## src/rtl/rob_param_if.sv

```systemverilog
// rob_param_if: issue, writeback, operand-lookup and commit bundle for rob_param.
interface rob_param_if #(
    parameter int DEPTH  = 16,
    parameter int IDX_W  = $clog2(DEPTH),
    parameter int DATA_W = 32
);
    logic              rdy_in;
    logic              flush_in;
    logic              alloc_en_in;
    logic [4:0]        alloc_rd_in;
    logic [DATA_W-1:0] alloc_pc_in;
    logic              alloc_bp_in;
    logic [IDX_W-1:0]  alloc_idx_out;
    logic              full_out;
    logic              empty_out;
    logic [IDX_W:0]    count_out;
    logic              wb0_en_in;
    logic [IDX_W-1:0]  wb0_idx_in;
    logic [DATA_W-1:0] wb0_res_in;
    logic              wb0_jump_en_in;
    logic [DATA_W-1:0] wb0_jump_a_in;
    logic              wb1_en_in;
    logic [IDX_W-1:0]  wb1_idx_in;
    logic [DATA_W-1:0] wb1_res_in;
    logic [IDX_W-1:0]  rs1_idx_in;
    logic [IDX_W-1:0]  rs2_idx_in;
    logic              rs1_ready_out;
    logic              rs2_ready_out;
    logic [DATA_W-1:0] rs1_res_out;
    logic [DATA_W-1:0] rs2_res_out;
    logic              commit_en_out;
    logic [IDX_W-1:0]  commit_idx_out;
    logic [4:0]        commit_rd_out;
    logic [DATA_W-1:0] commit_res_out;
    logic [DATA_W-1:0] commit_pc_out;
    logic [DATA_W-1:0] commit_jump_a_out;
    logic              commit_jump_en_out;
    logic              commit_bp_out;

    modport master (
        output rdy_in, flush_in, alloc_en_in, alloc_rd_in, alloc_pc_in, alloc_bp_in,
               wb0_en_in, wb0_idx_in, wb0_res_in, wb0_jump_en_in, wb0_jump_a_in,
               wb1_en_in, wb1_idx_in, wb1_res_in, rs1_idx_in, rs2_idx_in,
        input  alloc_idx_out, full_out, empty_out, count_out,
               rs1_ready_out, rs2_ready_out, rs1_res_out, rs2_res_out,
               commit_en_out, commit_idx_out, commit_rd_out, commit_res_out, commit_pc_out,
               commit_jump_a_out, commit_jump_en_out, commit_bp_out
    );

    modport slave (
        input  rdy_in, flush_in, alloc_en_in, alloc_rd_in, alloc_pc_in, alloc_bp_in,
               wb0_en_in, wb0_idx_in, wb0_res_in, wb0_jump_en_in, wb0_jump_a_in,
               wb1_en_in, wb1_idx_in, wb1_res_in, rs1_idx_in, rs2_idx_in,
        output alloc_idx_out, full_out, empty_out, count_out,
               rs1_ready_out, rs2_ready_out, rs1_res_out, rs2_res_out,
               commit_en_out, commit_idx_out, commit_rd_out, commit_res_out, commit_pc_out,
               commit_jump_a_out, commit_jump_en_out, commit_bp_out
    );
endinterface

```

## src/rtl/rob_param.sv

```systemverilog
// rob_param: circular reorder buffer with two writeback ports, operand forwarding
// and in-order single-entry commit.
module rob_param #(
    parameter int DEPTH  = 16,
    parameter int IDX_W  = $clog2(DEPTH),
    parameter int DATA_W = 32
) (
    input logic        clk_in,
    input logic        rst_n_in,
    rob_param_if.slave bus
);
    logic [IDX_W-1:0]  head, tail;
    logic [IDX_W:0]    count;
    logic [DEPTH-1:0]  valid, done, valid_nxt, done_nxt;
    logic [4:0]        rd_q    [DEPTH];
    logic [DATA_W-1:0] pc_q    [DEPTH];
    logic              bp_q    [DEPTH];
    logic [DATA_W-1:0] res_q   [DEPTH];
    logic              jen_q   [DEPTH];
    logic [DATA_W-1:0] ja_q    [DEPTH];
    logic              c_en, c_jen, c_bp;
    logic [IDX_W-1:0]  c_idx;
    logic [4:0]        c_rd;
    logic [DATA_W-1:0] c_res, c_pc, c_ja;
    logic full, alloc_ok, commit_ok, wb0_hit, wb1_hit, upd;
    logic f01, f11, f02, f12;

    assign full      = count == (IDX_W+1)'(DEPTH);
    assign alloc_ok  = bus.alloc_en_in && !full;
    assign commit_ok = valid[head] && done[head];
    assign wb0_hit   = bus.wb0_en_in && valid[bus.wb0_idx_in];
    assign wb1_hit   = bus.wb1_en_in && valid[bus.wb1_idx_in];
    assign upd       = rst_n_in && bus.rdy_in && !bus.flush_in;

    // Later assignments win, so a same-index wb0 overrides wb1 and alloc overrides commit.
    always_comb begin
        valid_nxt = valid;
        done_nxt  = done;
        if (wb1_hit) done_nxt[bus.wb1_idx_in] = 1'b1;
        if (wb0_hit) done_nxt[bus.wb0_idx_in] = 1'b1;
        if (commit_ok) begin
            valid_nxt[head] = 1'b0;
            done_nxt[head]  = 1'b0;
        end
        if (alloc_ok) begin
            valid_nxt[tail] = 1'b1;
            done_nxt[tail]  = 1'b0;
        end
    end

    always_ff @(posedge clk_in) begin
        if (!rst_n_in) begin
            head  <= '0;
            tail  <= '0;
            count <= '0;
            valid <= '0;
            done  <= '0;
            c_en  <= 1'b0;
            c_idx <= '0;
            c_rd  <= '0;
            c_res <= '0;
            c_pc  <= '0;
            c_ja  <= '0;
            c_jen <= 1'b0;
            c_bp  <= 1'b0;
        end else if (!bus.rdy_in) begin
            c_en <= 1'b0;
        end else if (bus.flush_in) begin
            head  <= '0;
            tail  <= '0;
            count <= '0;
            valid <= '0;
            done  <= '0;
            c_en  <= 1'b0;
        end else begin
            valid <= valid_nxt;
            done  <= done_nxt;
            count <= count + (IDX_W+1)'(alloc_ok) - (IDX_W+1)'(commit_ok);
            c_en  <= commit_ok;
            if (alloc_ok) tail <= tail + IDX_W'(1);
            if (commit_ok) begin
                head  <= head + IDX_W'(1);
                c_idx <= head;
                c_rd  <= rd_q[head];
                c_res <= res_q[head];
                c_pc  <= pc_q[head];
                c_ja  <= ja_q[head];
                c_jen <= jen_q[head];
                c_bp  <= bp_q[head];
            end
        end
    end

    always_ff @(posedge clk_in) begin
        if (upd) begin
            if (alloc_ok) begin
                rd_q[tail] <= bus.alloc_rd_in;
                pc_q[tail] <= bus.alloc_pc_in;
                bp_q[tail] <= bus.alloc_bp_in;
            end
            if (wb1_hit) begin
                res_q[bus.wb1_idx_in] <= bus.wb1_res_in;
                jen_q[bus.wb1_idx_in] <= 1'b0;
            end
            if (wb0_hit) begin
                res_q[bus.wb0_idx_in] <= bus.wb0_res_in;
                jen_q[bus.wb0_idx_in] <= bus.wb0_jump_en_in;
                ja_q[bus.wb0_idx_in]  <= bus.wb0_jump_a_in;
            end
        end
    end

    assign f01 = wb0_hit && bus.wb0_idx_in == bus.rs1_idx_in;
    assign f11 = wb1_hit && bus.wb1_idx_in == bus.rs1_idx_in;
    assign f02 = wb0_hit && bus.wb0_idx_in == bus.rs2_idx_in;
    assign f12 = wb1_hit && bus.wb1_idx_in == bus.rs2_idx_in;

    assign bus.rs1_ready_out = done[bus.rs1_idx_in] || f01 || f11;
    assign bus.rs2_ready_out = done[bus.rs2_idx_in] || f02 || f12;
    assign bus.rs1_res_out   = f01 ? bus.wb0_res_in : f11 ? bus.wb1_res_in : res_q[bus.rs1_idx_in];
    assign bus.rs2_res_out   = f02 ? bus.wb0_res_in : f12 ? bus.wb1_res_in : res_q[bus.rs2_idx_in];

    assign bus.alloc_idx_out      = tail;
    assign bus.full_out           = full;
    assign bus.empty_out          = count == '0;
    assign bus.count_out          = count;
    assign bus.commit_en_out      = c_en;
    assign bus.commit_idx_out     = c_idx;
    assign bus.commit_rd_out      = c_rd;
    assign bus.commit_res_out     = c_res;
    assign bus.commit_pc_out      = c_pc;
    assign bus.commit_jump_a_out  = c_ja;
    assign bus.commit_jump_en_out = c_jen;
    assign bus.commit_bp_out      = c_bp;
endmodule
```

## src/flat_wrapper.sv

```systemverilog
// flat-port wrapper written by rule: the top's interface ports become plain ports
module rob_param_flat 
#(
    parameter int DEPTH  = 16,
    parameter int IDX_W  = $clog2(DEPTH),
    parameter int DATA_W = 32
)
  (clk_in, rst_n_in, bus_rdy_in, bus_flush_in, bus_alloc_en_in, bus_alloc_rd_in, bus_alloc_pc_in, bus_alloc_bp_in, bus_wb0_en_in, bus_wb0_idx_in, bus_wb0_res_in, bus_wb0_jump_en_in, bus_wb0_jump_a_in, bus_wb1_en_in, bus_wb1_idx_in, bus_wb1_res_in, bus_rs1_idx_in, bus_rs2_idx_in, bus_alloc_idx_out, bus_full_out, bus_empty_out, bus_count_out, bus_rs1_ready_out, bus_rs2_ready_out, bus_rs1_res_out, bus_rs2_res_out, bus_commit_en_out, bus_commit_idx_out, bus_commit_rd_out, bus_commit_res_out, bus_commit_pc_out, bus_commit_jump_a_out, bus_commit_jump_en_out, bus_commit_bp_out);
  rob_param_if #(.DEPTH(DEPTH), .IDX_W(IDX_W), .DATA_W(DATA_W)) bus_i ();
  input logic clk_in;
  input logic rst_n_in;
  input wire logic [$bits(bus_i.rdy_in)-1:0] bus_rdy_in;
  input wire logic [$bits(bus_i.flush_in)-1:0] bus_flush_in;
  input wire logic [$bits(bus_i.alloc_en_in)-1:0] bus_alloc_en_in;
  input wire logic [$bits(bus_i.alloc_rd_in)-1:0] bus_alloc_rd_in;
  input wire logic [$bits(bus_i.alloc_pc_in)-1:0] bus_alloc_pc_in;
  input wire logic [$bits(bus_i.alloc_bp_in)-1:0] bus_alloc_bp_in;
  input wire logic [$bits(bus_i.wb0_en_in)-1:0] bus_wb0_en_in;
  input wire logic [$bits(bus_i.wb0_idx_in)-1:0] bus_wb0_idx_in;
  input wire logic [$bits(bus_i.wb0_res_in)-1:0] bus_wb0_res_in;
  input wire logic [$bits(bus_i.wb0_jump_en_in)-1:0] bus_wb0_jump_en_in;
  input wire logic [$bits(bus_i.wb0_jump_a_in)-1:0] bus_wb0_jump_a_in;
  input wire logic [$bits(bus_i.wb1_en_in)-1:0] bus_wb1_en_in;
  input wire logic [$bits(bus_i.wb1_idx_in)-1:0] bus_wb1_idx_in;
  input wire logic [$bits(bus_i.wb1_res_in)-1:0] bus_wb1_res_in;
  input wire logic [$bits(bus_i.rs1_idx_in)-1:0] bus_rs1_idx_in;
  input wire logic [$bits(bus_i.rs2_idx_in)-1:0] bus_rs2_idx_in;
  output wire logic [$bits(bus_i.alloc_idx_out)-1:0] bus_alloc_idx_out;
  output wire logic [$bits(bus_i.full_out)-1:0] bus_full_out;
  output wire logic [$bits(bus_i.empty_out)-1:0] bus_empty_out;
  output wire logic [$bits(bus_i.count_out)-1:0] bus_count_out;
  output wire logic [$bits(bus_i.rs1_ready_out)-1:0] bus_rs1_ready_out;
  output wire logic [$bits(bus_i.rs2_ready_out)-1:0] bus_rs2_ready_out;
  output wire logic [$bits(bus_i.rs1_res_out)-1:0] bus_rs1_res_out;
  output wire logic [$bits(bus_i.rs2_res_out)-1:0] bus_rs2_res_out;
  output wire logic [$bits(bus_i.commit_en_out)-1:0] bus_commit_en_out;
  output wire logic [$bits(bus_i.commit_idx_out)-1:0] bus_commit_idx_out;
  output wire logic [$bits(bus_i.commit_rd_out)-1:0] bus_commit_rd_out;
  output wire logic [$bits(bus_i.commit_res_out)-1:0] bus_commit_res_out;
  output wire logic [$bits(bus_i.commit_pc_out)-1:0] bus_commit_pc_out;
  output wire logic [$bits(bus_i.commit_jump_a_out)-1:0] bus_commit_jump_a_out;
  output wire logic [$bits(bus_i.commit_jump_en_out)-1:0] bus_commit_jump_en_out;
  output wire logic [$bits(bus_i.commit_bp_out)-1:0] bus_commit_bp_out;
  assign bus_i.rdy_in = bus_rdy_in;
  assign bus_i.flush_in = bus_flush_in;
  assign bus_i.alloc_en_in = bus_alloc_en_in;
  assign bus_i.alloc_rd_in = bus_alloc_rd_in;
  assign bus_i.alloc_pc_in = bus_alloc_pc_in;
  assign bus_i.alloc_bp_in = bus_alloc_bp_in;
  assign bus_i.wb0_en_in = bus_wb0_en_in;
  assign bus_i.wb0_idx_in = bus_wb0_idx_in;
  assign bus_i.wb0_res_in = bus_wb0_res_in;
  assign bus_i.wb0_jump_en_in = bus_wb0_jump_en_in;
  assign bus_i.wb0_jump_a_in = bus_wb0_jump_a_in;
  assign bus_i.wb1_en_in = bus_wb1_en_in;
  assign bus_i.wb1_idx_in = bus_wb1_idx_in;
  assign bus_i.wb1_res_in = bus_wb1_res_in;
  assign bus_i.rs1_idx_in = bus_rs1_idx_in;
  assign bus_i.rs2_idx_in = bus_rs2_idx_in;
  assign bus_alloc_idx_out = bus_i.alloc_idx_out;
  assign bus_full_out = bus_i.full_out;
  assign bus_empty_out = bus_i.empty_out;
  assign bus_count_out = bus_i.count_out;
  assign bus_rs1_ready_out = bus_i.rs1_ready_out;
  assign bus_rs2_ready_out = bus_i.rs2_ready_out;
  assign bus_rs1_res_out = bus_i.rs1_res_out;
  assign bus_rs2_res_out = bus_i.rs2_res_out;
  assign bus_commit_en_out = bus_i.commit_en_out;
  assign bus_commit_idx_out = bus_i.commit_idx_out;
  assign bus_commit_rd_out = bus_i.commit_rd_out;
  assign bus_commit_res_out = bus_i.commit_res_out;
  assign bus_commit_pc_out = bus_i.commit_pc_out;
  assign bus_commit_jump_a_out = bus_i.commit_jump_a_out;
  assign bus_commit_jump_en_out = bus_i.commit_jump_en_out;
  assign bus_commit_bp_out = bus_i.commit_bp_out;
  rob_param #(.DEPTH(DEPTH), .IDX_W(IDX_W), .DATA_W(DATA_W)) u_core (.clk_in(clk_in), .rst_n_in(rst_n_in), .bus(bus_i));
endmodule
```

## config.mk

```make
export PLATFORM = ihp-sg13g2
export DESIGN_NAME = rob_param_flat
export DESIGN_NICKNAME = d
export VERILOG_FILES = /design/src/rtl/rob_param_if.sv /design/src/rtl/rob_param.sv /design/src/flat_wrapper.sv
export SDC_FILE = /design/constraint.sdc
export NUM_CORES = 2
export LEC_CHECK = 0
export BUFFER_PORTS_ARGS = -buffer_cell sg13g2_buf_2
export CAP_MARGIN = 15
export CELL_PAD_IN_SITES_DETAIL_PLACEMENT = 0
export CELL_PAD_IN_SITES_GLOBAL_PLACEMENT = 1
export CORE_ASPECT_RATIO = 0.6
export CORE_MARGIN = 17
export CORE_UTILIZATION = 39
export CTS_CLUSTER_DIAMETER = 40
export DETAILED_ROUTE_END_ITERATION = 16
export PLACE_DENSITY = 0.61
export SLEW_MARGIN = 20
export SYNTH_ARGS = -nofsm -noshare
export SYNTH_HDL_FRONTEND = slang
export SYNTH_SLANG_ARGS = --single-unit
```

## constraint.sdc

```tcl
create_clock -name clk_in -period 2.3 [get_ports clk_in]
set_input_delay 0.46 -clock clk_in [delete_from_list [all_inputs] [get_ports clk_in]]
set_output_delay 0.46 -clock clk_in [all_outputs]
set_load 0.05 [all_outputs]
```

Yosys cells after proc, flatten, opt, wreduce, memory -nomap -nowiden:

Memories as Yosys holds them, arrays and structs flattened. A register that Yosys moved wholly into a read port is not among the register bits.
Index checks and enable logic that the tools add are counted.

* add/sub/neg operators: 4
* multipliers: 0
* divide/modulo/power cells: 0
* $lt $le $gt $ge: 10
* equal/unequal tests: 5
* shift-type cells: 0
* multiplexer cells: 46
* bitwise operators: 11
* reduce and logical (&&, ||, !) cells: 33

Operator list (number)
* 2-to-1 mux 16 bit: 8
* 2-to-1 mux 32 bit: 4
* AND 16 bit: 3
* bitwise OR 16 bit: 3
* NOT 16 bit: 2
* < comparator 4 x 5 -> 1 bit, second input constant: 6
* binary-select mux 1 bit (select 4 bit): 6
* 2-to-1 mux 1 bit: 19
* demux 1 bit (select 4 bit): 4
* equality test 4 bit: 4
* greater-or-equal comparator 4 x 1 -> 1 bit, second input constant: 4
* 2-to-1 mux 4 bit: 4
* logical AND 1 bit: 14
* adder 4 x 1 -> 4 bit, second input constant: 2
* logical NOT 1 bit: 8
* adder 5 x 1 -> 5 bit: 1
* equality test 5 bit, second input constant: 1
* logical NOT 5 bit: 1
* 2-to-1 mux 5 bit: 1
* subtractor 5 x 1 -> 5 bit: 1
* logical OR 1 bit: 4
* AND reduction 2 bit: 2
* nonzero test 2 bit: 2
* NOT 1 bit: 3
* other kinds (2): 2

* register bits: 50
* bits in latches: 0
* bits in writable memories: 1648
* bits in read-only memories: 0
* input bits: 158
* output and inout bits: 185
* logic and storage cells: 122
* memories kept: 6

Memories
* u_core.ja_q: words 16, width 32, read ports 1, clocked after memory_dff 1, write ports 1, RTL line rob_param.sv:20 `logic [DATA_W-1:0] ja_q [DEPTH];`
* u_core.pc_q: words 16, width 32, read ports 1, clocked after memory_dff 1, write ports 1, RTL line rob_param.sv:16 `logic [DATA_W-1:0] pc_q [DEPTH];`
* u_core.res_q: words 16, width 32, read ports 3, clocked after memory_dff 1, write ports 2, RTL line rob_param.sv:18 `logic [DATA_W-1:0] res_q [DEPTH];`
* u_core.rd_q: words 16, width 5, read ports 1, clocked after memory_dff 1, write ports 1, RTL line rob_param.sv:15 `logic [4:0] rd_q [DEPTH];`
* u_core.bp_q: words 16, width 1, read ports 1, clocked after memory_dff 1, write ports 1, RTL line rob_param.sv:17 `logic bp_q [DEPTH];`
* u_core.jen_q: words 16, width 1, read ports 1, clocked after memory_dff 1, write ports 2, RTL line rob_param.sv:19 `logic jen_q [DEPTH];`

Longest topological paths before layout:

* depth after elaboration: 13
* mapped depth: 13
* mapped depth without buffers: 6

Least setup slack after synthesis:

Ideal clock, no wire load.

* kind: in2out
* from: in bus_wb1_idx_in[0]
* to: out bus_rs1_res_out[10]
* arrival: 1.750 ns
* data required time: 1.840 ns
* path slack: 0.090 ns
* cell stages on the path: 10
* path buffers: 4
* path through: buf_8 -> mux4_1 -> mux4_1 -> and2_1 -> buf_4 -> and2_1 -> buf_8 -> buf_8 -> a21oi_1 -> a22oi_1

* cells in the longest elaborated chain, start to end: 6
* elaborated cells between the ends (all ways): 7
* classes of those cells: 1 x eq/ne; 4 x mux; 2 x reduce/logical

Ends and longest elaborated chain
* from (decl): RTL line flat_wrapper.sv:24 `input wire logic [$bits(bus_i.wb1_idx_in)-1:0] bus_wb1_idx_in;`
* binary-select mux 1 bit (select 4 bit): RTL line rob_param.sv:32 `assign wb1_hit = bus.wb1_en_in && valid[bus.wb1_idx_in];`
* 2-to-1 mux 1 bit (implied by the code): RTL line rob_param.sv:32
* logical AND 1 bit: RTL line rob_param.sv:32
* logical AND 1 bit *: RTL line rob_param.sv:114 `assign f11 = wb1_hit && bus.wb1_idx_in == bus.rs1_idx_in;`
* 2-to-1 mux 32 bit * (2 in series): RTL line rob_param.sv:120 `assign bus.rs1_res_out = f01 ? bus.wb0_res_in : f11 ? bus.wb1_res_in : res_q[bus.rs1_idx_in];`
* to (decl): RTL line flat_wrapper.sv:34 `output wire logic [$bits(bus_i.rs1_res_out)-1:0] bus_rs1_res_out;`

Mark *: on every way between the ends. The rest lies on a longest branch, timed or not. The select of a mux whose other input is x is not followed.

Worst setup path after layout:

* from: in bus_rs2_idx_in[3]
* to: out bus_rs2_res_out[1]

* cells in the longest elaborated chain, start to end: 4
* elaborated cells between the ends (all ways): 7
* classes of those cells: 2 x eq/ne; 2 x mux; 2 x reduce/logical; 1 x memory

Ends and longest elaborated chain
* from (decl): RTL line flat_wrapper.sv:27 `input wire logic [$bits(bus_i.rs2_idx_in)-1:0] bus_rs2_idx_in;`
* parallel branches: the longest is 3 deep, another holds memory read (16 x 32 bit)
* 2-to-1 mux 32 bit *: RTL line rob_param.sv:121 `assign bus.rs2_res_out = f02 ? bus.wb0_res_in : f12 ? bus.wb1_res_in : res_q[bus.rs2_idx_in];`
* to (decl): RTL line flat_wrapper.sv:35 `output wire logic [$bits(bus_i.rs2_res_out)-1:0] bus_rs2_res_out;`

Mark *: on every way between the ends.

==> run metrics <==
status=complete, but fails checks; failing checks=negative setup slack; number of global-route vias before repair=74000; die height=approximately 560 um; CTS tree=built; post-DP HPWL=368000 um; Slew @ Worst Pin=approximately 0.84 ns; post-synthesis mux area share=0.290; combinational family with the most area after synthesis=multiplexers; Max-Cap Viols=0; top-area cell type share of the netlist area=0.487; DRT iter0 DRCs=3728; sequential fraction of the synthesis area=0.487; WP data required=1.84 ns; CP arrival=2.19 ns; port buffer count=342; commonest non-fill, non-tap cell in the layout=tiehi; synthesis-to-layout area growth=23.3%; Internal=roughly 77 mW; final setup vio count=65; sequential power share=0.467; grt Metal3 use=0.220; Seq cells post-synth=1801; GRT overflow=0; worst skew pair latency=~0.45 ns; Synth cell types=40; TritonCTS buffer count=430; I/O Pins=343; clock share of power=0.502; CTS max path bufs=4; fin crit share=1.15; RSZ-0062 raised after global routing=yes; Core Box Area=between 400000 and 500000 um^2; Worst Path Max Fanout=8; Final Hold Vio Count=0; simple-gate portion of the synthesized area=0.0656; CTS Sinks=1801; Metal2 usage in global routing=0.240; Pins Over Slew Limit=0; Fmax=378 MHz; routed wire length per instance=~44 um; H-Tree Depth=6; initial antenna violation count=18; Switching Share=0.163; DRT Pass-1 Iters=5; fin crit period=2.65 ns; Avg Cell Area, Syn=between 20 and 25 um^2; layout cell share with drive strength beyond 1=0.164; Fillers=25100; kind of critical path=in2out; clk root buf=buf_16; post-route ant nets=0; Metal4 Usage GRT=0.00159; CP endpoint kind=primary output; Compound-Gate Fraction of Synth Area=0.0573; largest net degree at the start of global routing=9; ANT cells=0; n_taps=0; most frequent cells in the layout=1801 x tiehi, 1784 x dfrbpq_1, 1284 x nand2_1; first-pass GRT wire length=about 670000 um; P_leak=~17000 nW; Tot GR Track Use=0.115; worst hold path type=in2reg; Final WS setup=-0.346 ns; Synth area leaders=dfrbpq_1 49%, mux4_1 17%, mux2_1 12%, nand2_1 5.3%, a22oi_1 3.7%; synth warn=1; die area=513000 um^2; Hold Worst Slack=0.209 ns; worst ir drop on vdd=27900 uV; Die W=914 um; NetSw=between 15 and 20 mW; GP Congestion=0.496; placed insts=10000; combinational group share of total power=0.031; DR vias=69100; busiest grt layer=Metal2; Power Dens Cells=411 nW/um^2; mapped cell area=between 150000 and 200000 um^2; post-route insts no fill=approximately 11000; Initial Util=0.392; Post-Route WL=480000 um; # DRC=0; Worst Skew=0.0151 ns; Final nets=~11000; XOR/XNOR share of the synthesized area=0.00144; Clk pin slew, worst setup/hold paths=0.02 ns; Synth area leader=dfrbpq_1; CP Launch Type=input port; number of vias per cell=6.40; row cnt=approximately 140; Slew headroom=0.665; Mapped Cells=7972; pins over their fanout limit=0
power by group through the flow:
| stage | combinational [mW] | clock [mW] | sequential (mW) |
|---|---|---|---|
| 2_1_floorplan | 1.97 | 0 | 43.2 |
| 3_3_place_gp | 2.72 | 0 | 43.2 |
| 3_5_place_dp | 2.73 | 0 | 43.3 |
| 6_report | 2.81 | 46.2 | 42.9 |
| 5_1_grt | 3.02 | 47.7 | 42.9 |
| 4_1_cts | 2.75 | 46.2 | 42.9 |
metrics by stage:
stage	setup slack [ns]	instance area (um^2)	total power [mW]	utilization	TNS [ns]
after detailed placement	-0.497	196000	46.0	0.425	-19.66
final	-0.346	223000	91.9	0.484	-8.81
after CTS	-0.444	223000	91.9	0.483	-19.02
after floorplan	0.0905	194000	45.2	-	0
after global routing	-0.493	223000	93.6	0.484	-25.63
after global placement	-0.462	196000	46.0	0.425	-15.00
cell usage after synthesis, drive strengths merged:
cell / count
a22oi: 613
a221oi: 14
and3: 7
tiehi: 1
and2: 39
nor2: 43
nand3: 23
buf: 1533
nand2: 1327
xnor2: 10
or3: 3
nor4: 4
and4: 1
xor2: 8
or2: 12
dfrbpq: 1801
or4: 1
nand3b: 1
a21oi: 259
inv: 60
o21ai: 105
nor3: 20
nand2b: 4
nor2b: 68
mux2: 1160
a21o: 16
mux4: 827
nand4: 12
what timing repair did:
item                                    4_1_cts  5_1_grt
setup buffers                                32       15
hold buffers                                  1        0
hold endpoints to repair                      1        0
resized for setup                           228       30
pin swaps                                    48       33
endpoints found under the setup margin       91       90
critical path, stage by stage:
cell and delay, ns:
buf_2 0.26, buf_8 0.18, buf_4 0.14, mux4_1 0.11
mux2_1 0.09, nand2_1 0.05, o21ai_1 0.13, nand2_1 0.11
a22oi_1 0.37, buf_8 0.18, buf_16 0.08
flip-flops by register name, summed over array words and instances, names as in the netlist, 5 cells and up:
register                      flops
u_core.bus.commit_jump_a_out     32
u_core.jen_q                     16
u_core.bus.commit_rd_out          5
u_core.res_q                    512
u_core.bus.commit_pc_out         32
u_core.valid                     16
u_core.pc_q                     512
u_core.bp_q                      16
u_core.done                      16
u_core.ja_q                     512
u_core.rd_q                      80
u_core.bus.count_out              5
u_core.bus.commit_res_out        32
worst paths after layout:
check                                            start                                   endpoint  slack (ns)  cells past startpoint
min reg2reg  u_core.bus.commit_pc_out[30]$_SDFFE_PN0P_  u_core.bus.commit_pc_out[30]$_SDFFE_PN0P_        0.29                      2
max reg2reg                u_core.head[0]$_SDFFE_PN0P_  u_core.bus.commit_pc_out[13]$_SDFFE_PN0P_        0.17                     12
max                                  bus_rs2_idx_in[3]                         bus_rs2_res_out[1]       -0.35                     11
min                                 bus_wb0_res_in[27]              u_core.res_q[6][27]$_DFFE_PP_        0.21                      3
layer usage:
layer	part of all wire	vias up	routed length [um]
Metal5	0.0010	-	480
Metal2	0.46	33400	221000
Metal1	-	34300	-
Metal3	0.51	1412	247000
Metal4	0.024	47	11500
logic make-up after synthesis:
kind of cell / after synthesis
other: 1
flip-flops: 1801
AO/OA/AOI/OAI: 1007
multiplexers: 1987
AND/OR/NAND/NOR: 1565
buffers and inverters: 1593
XOR/XNOR: 18
area by class of cell:
cell class / count / area (um^2) / share of cell area
clock buffers: 552 / 23300 / 0.104
clock inverters: 174 / 1290 / 0.00576
flip-flops and latches: 1801 / 88300 / 0.395
multi-input cells: 4577 / 75300 / 0.337
inverters: 60 / 328 / 0.00147
tie cells: 1801 / 13100 / 0.0585
repair buffers: 1832 / 21800 / 0.0975
No activity file was read; power rests on OpenSTA's default activity.
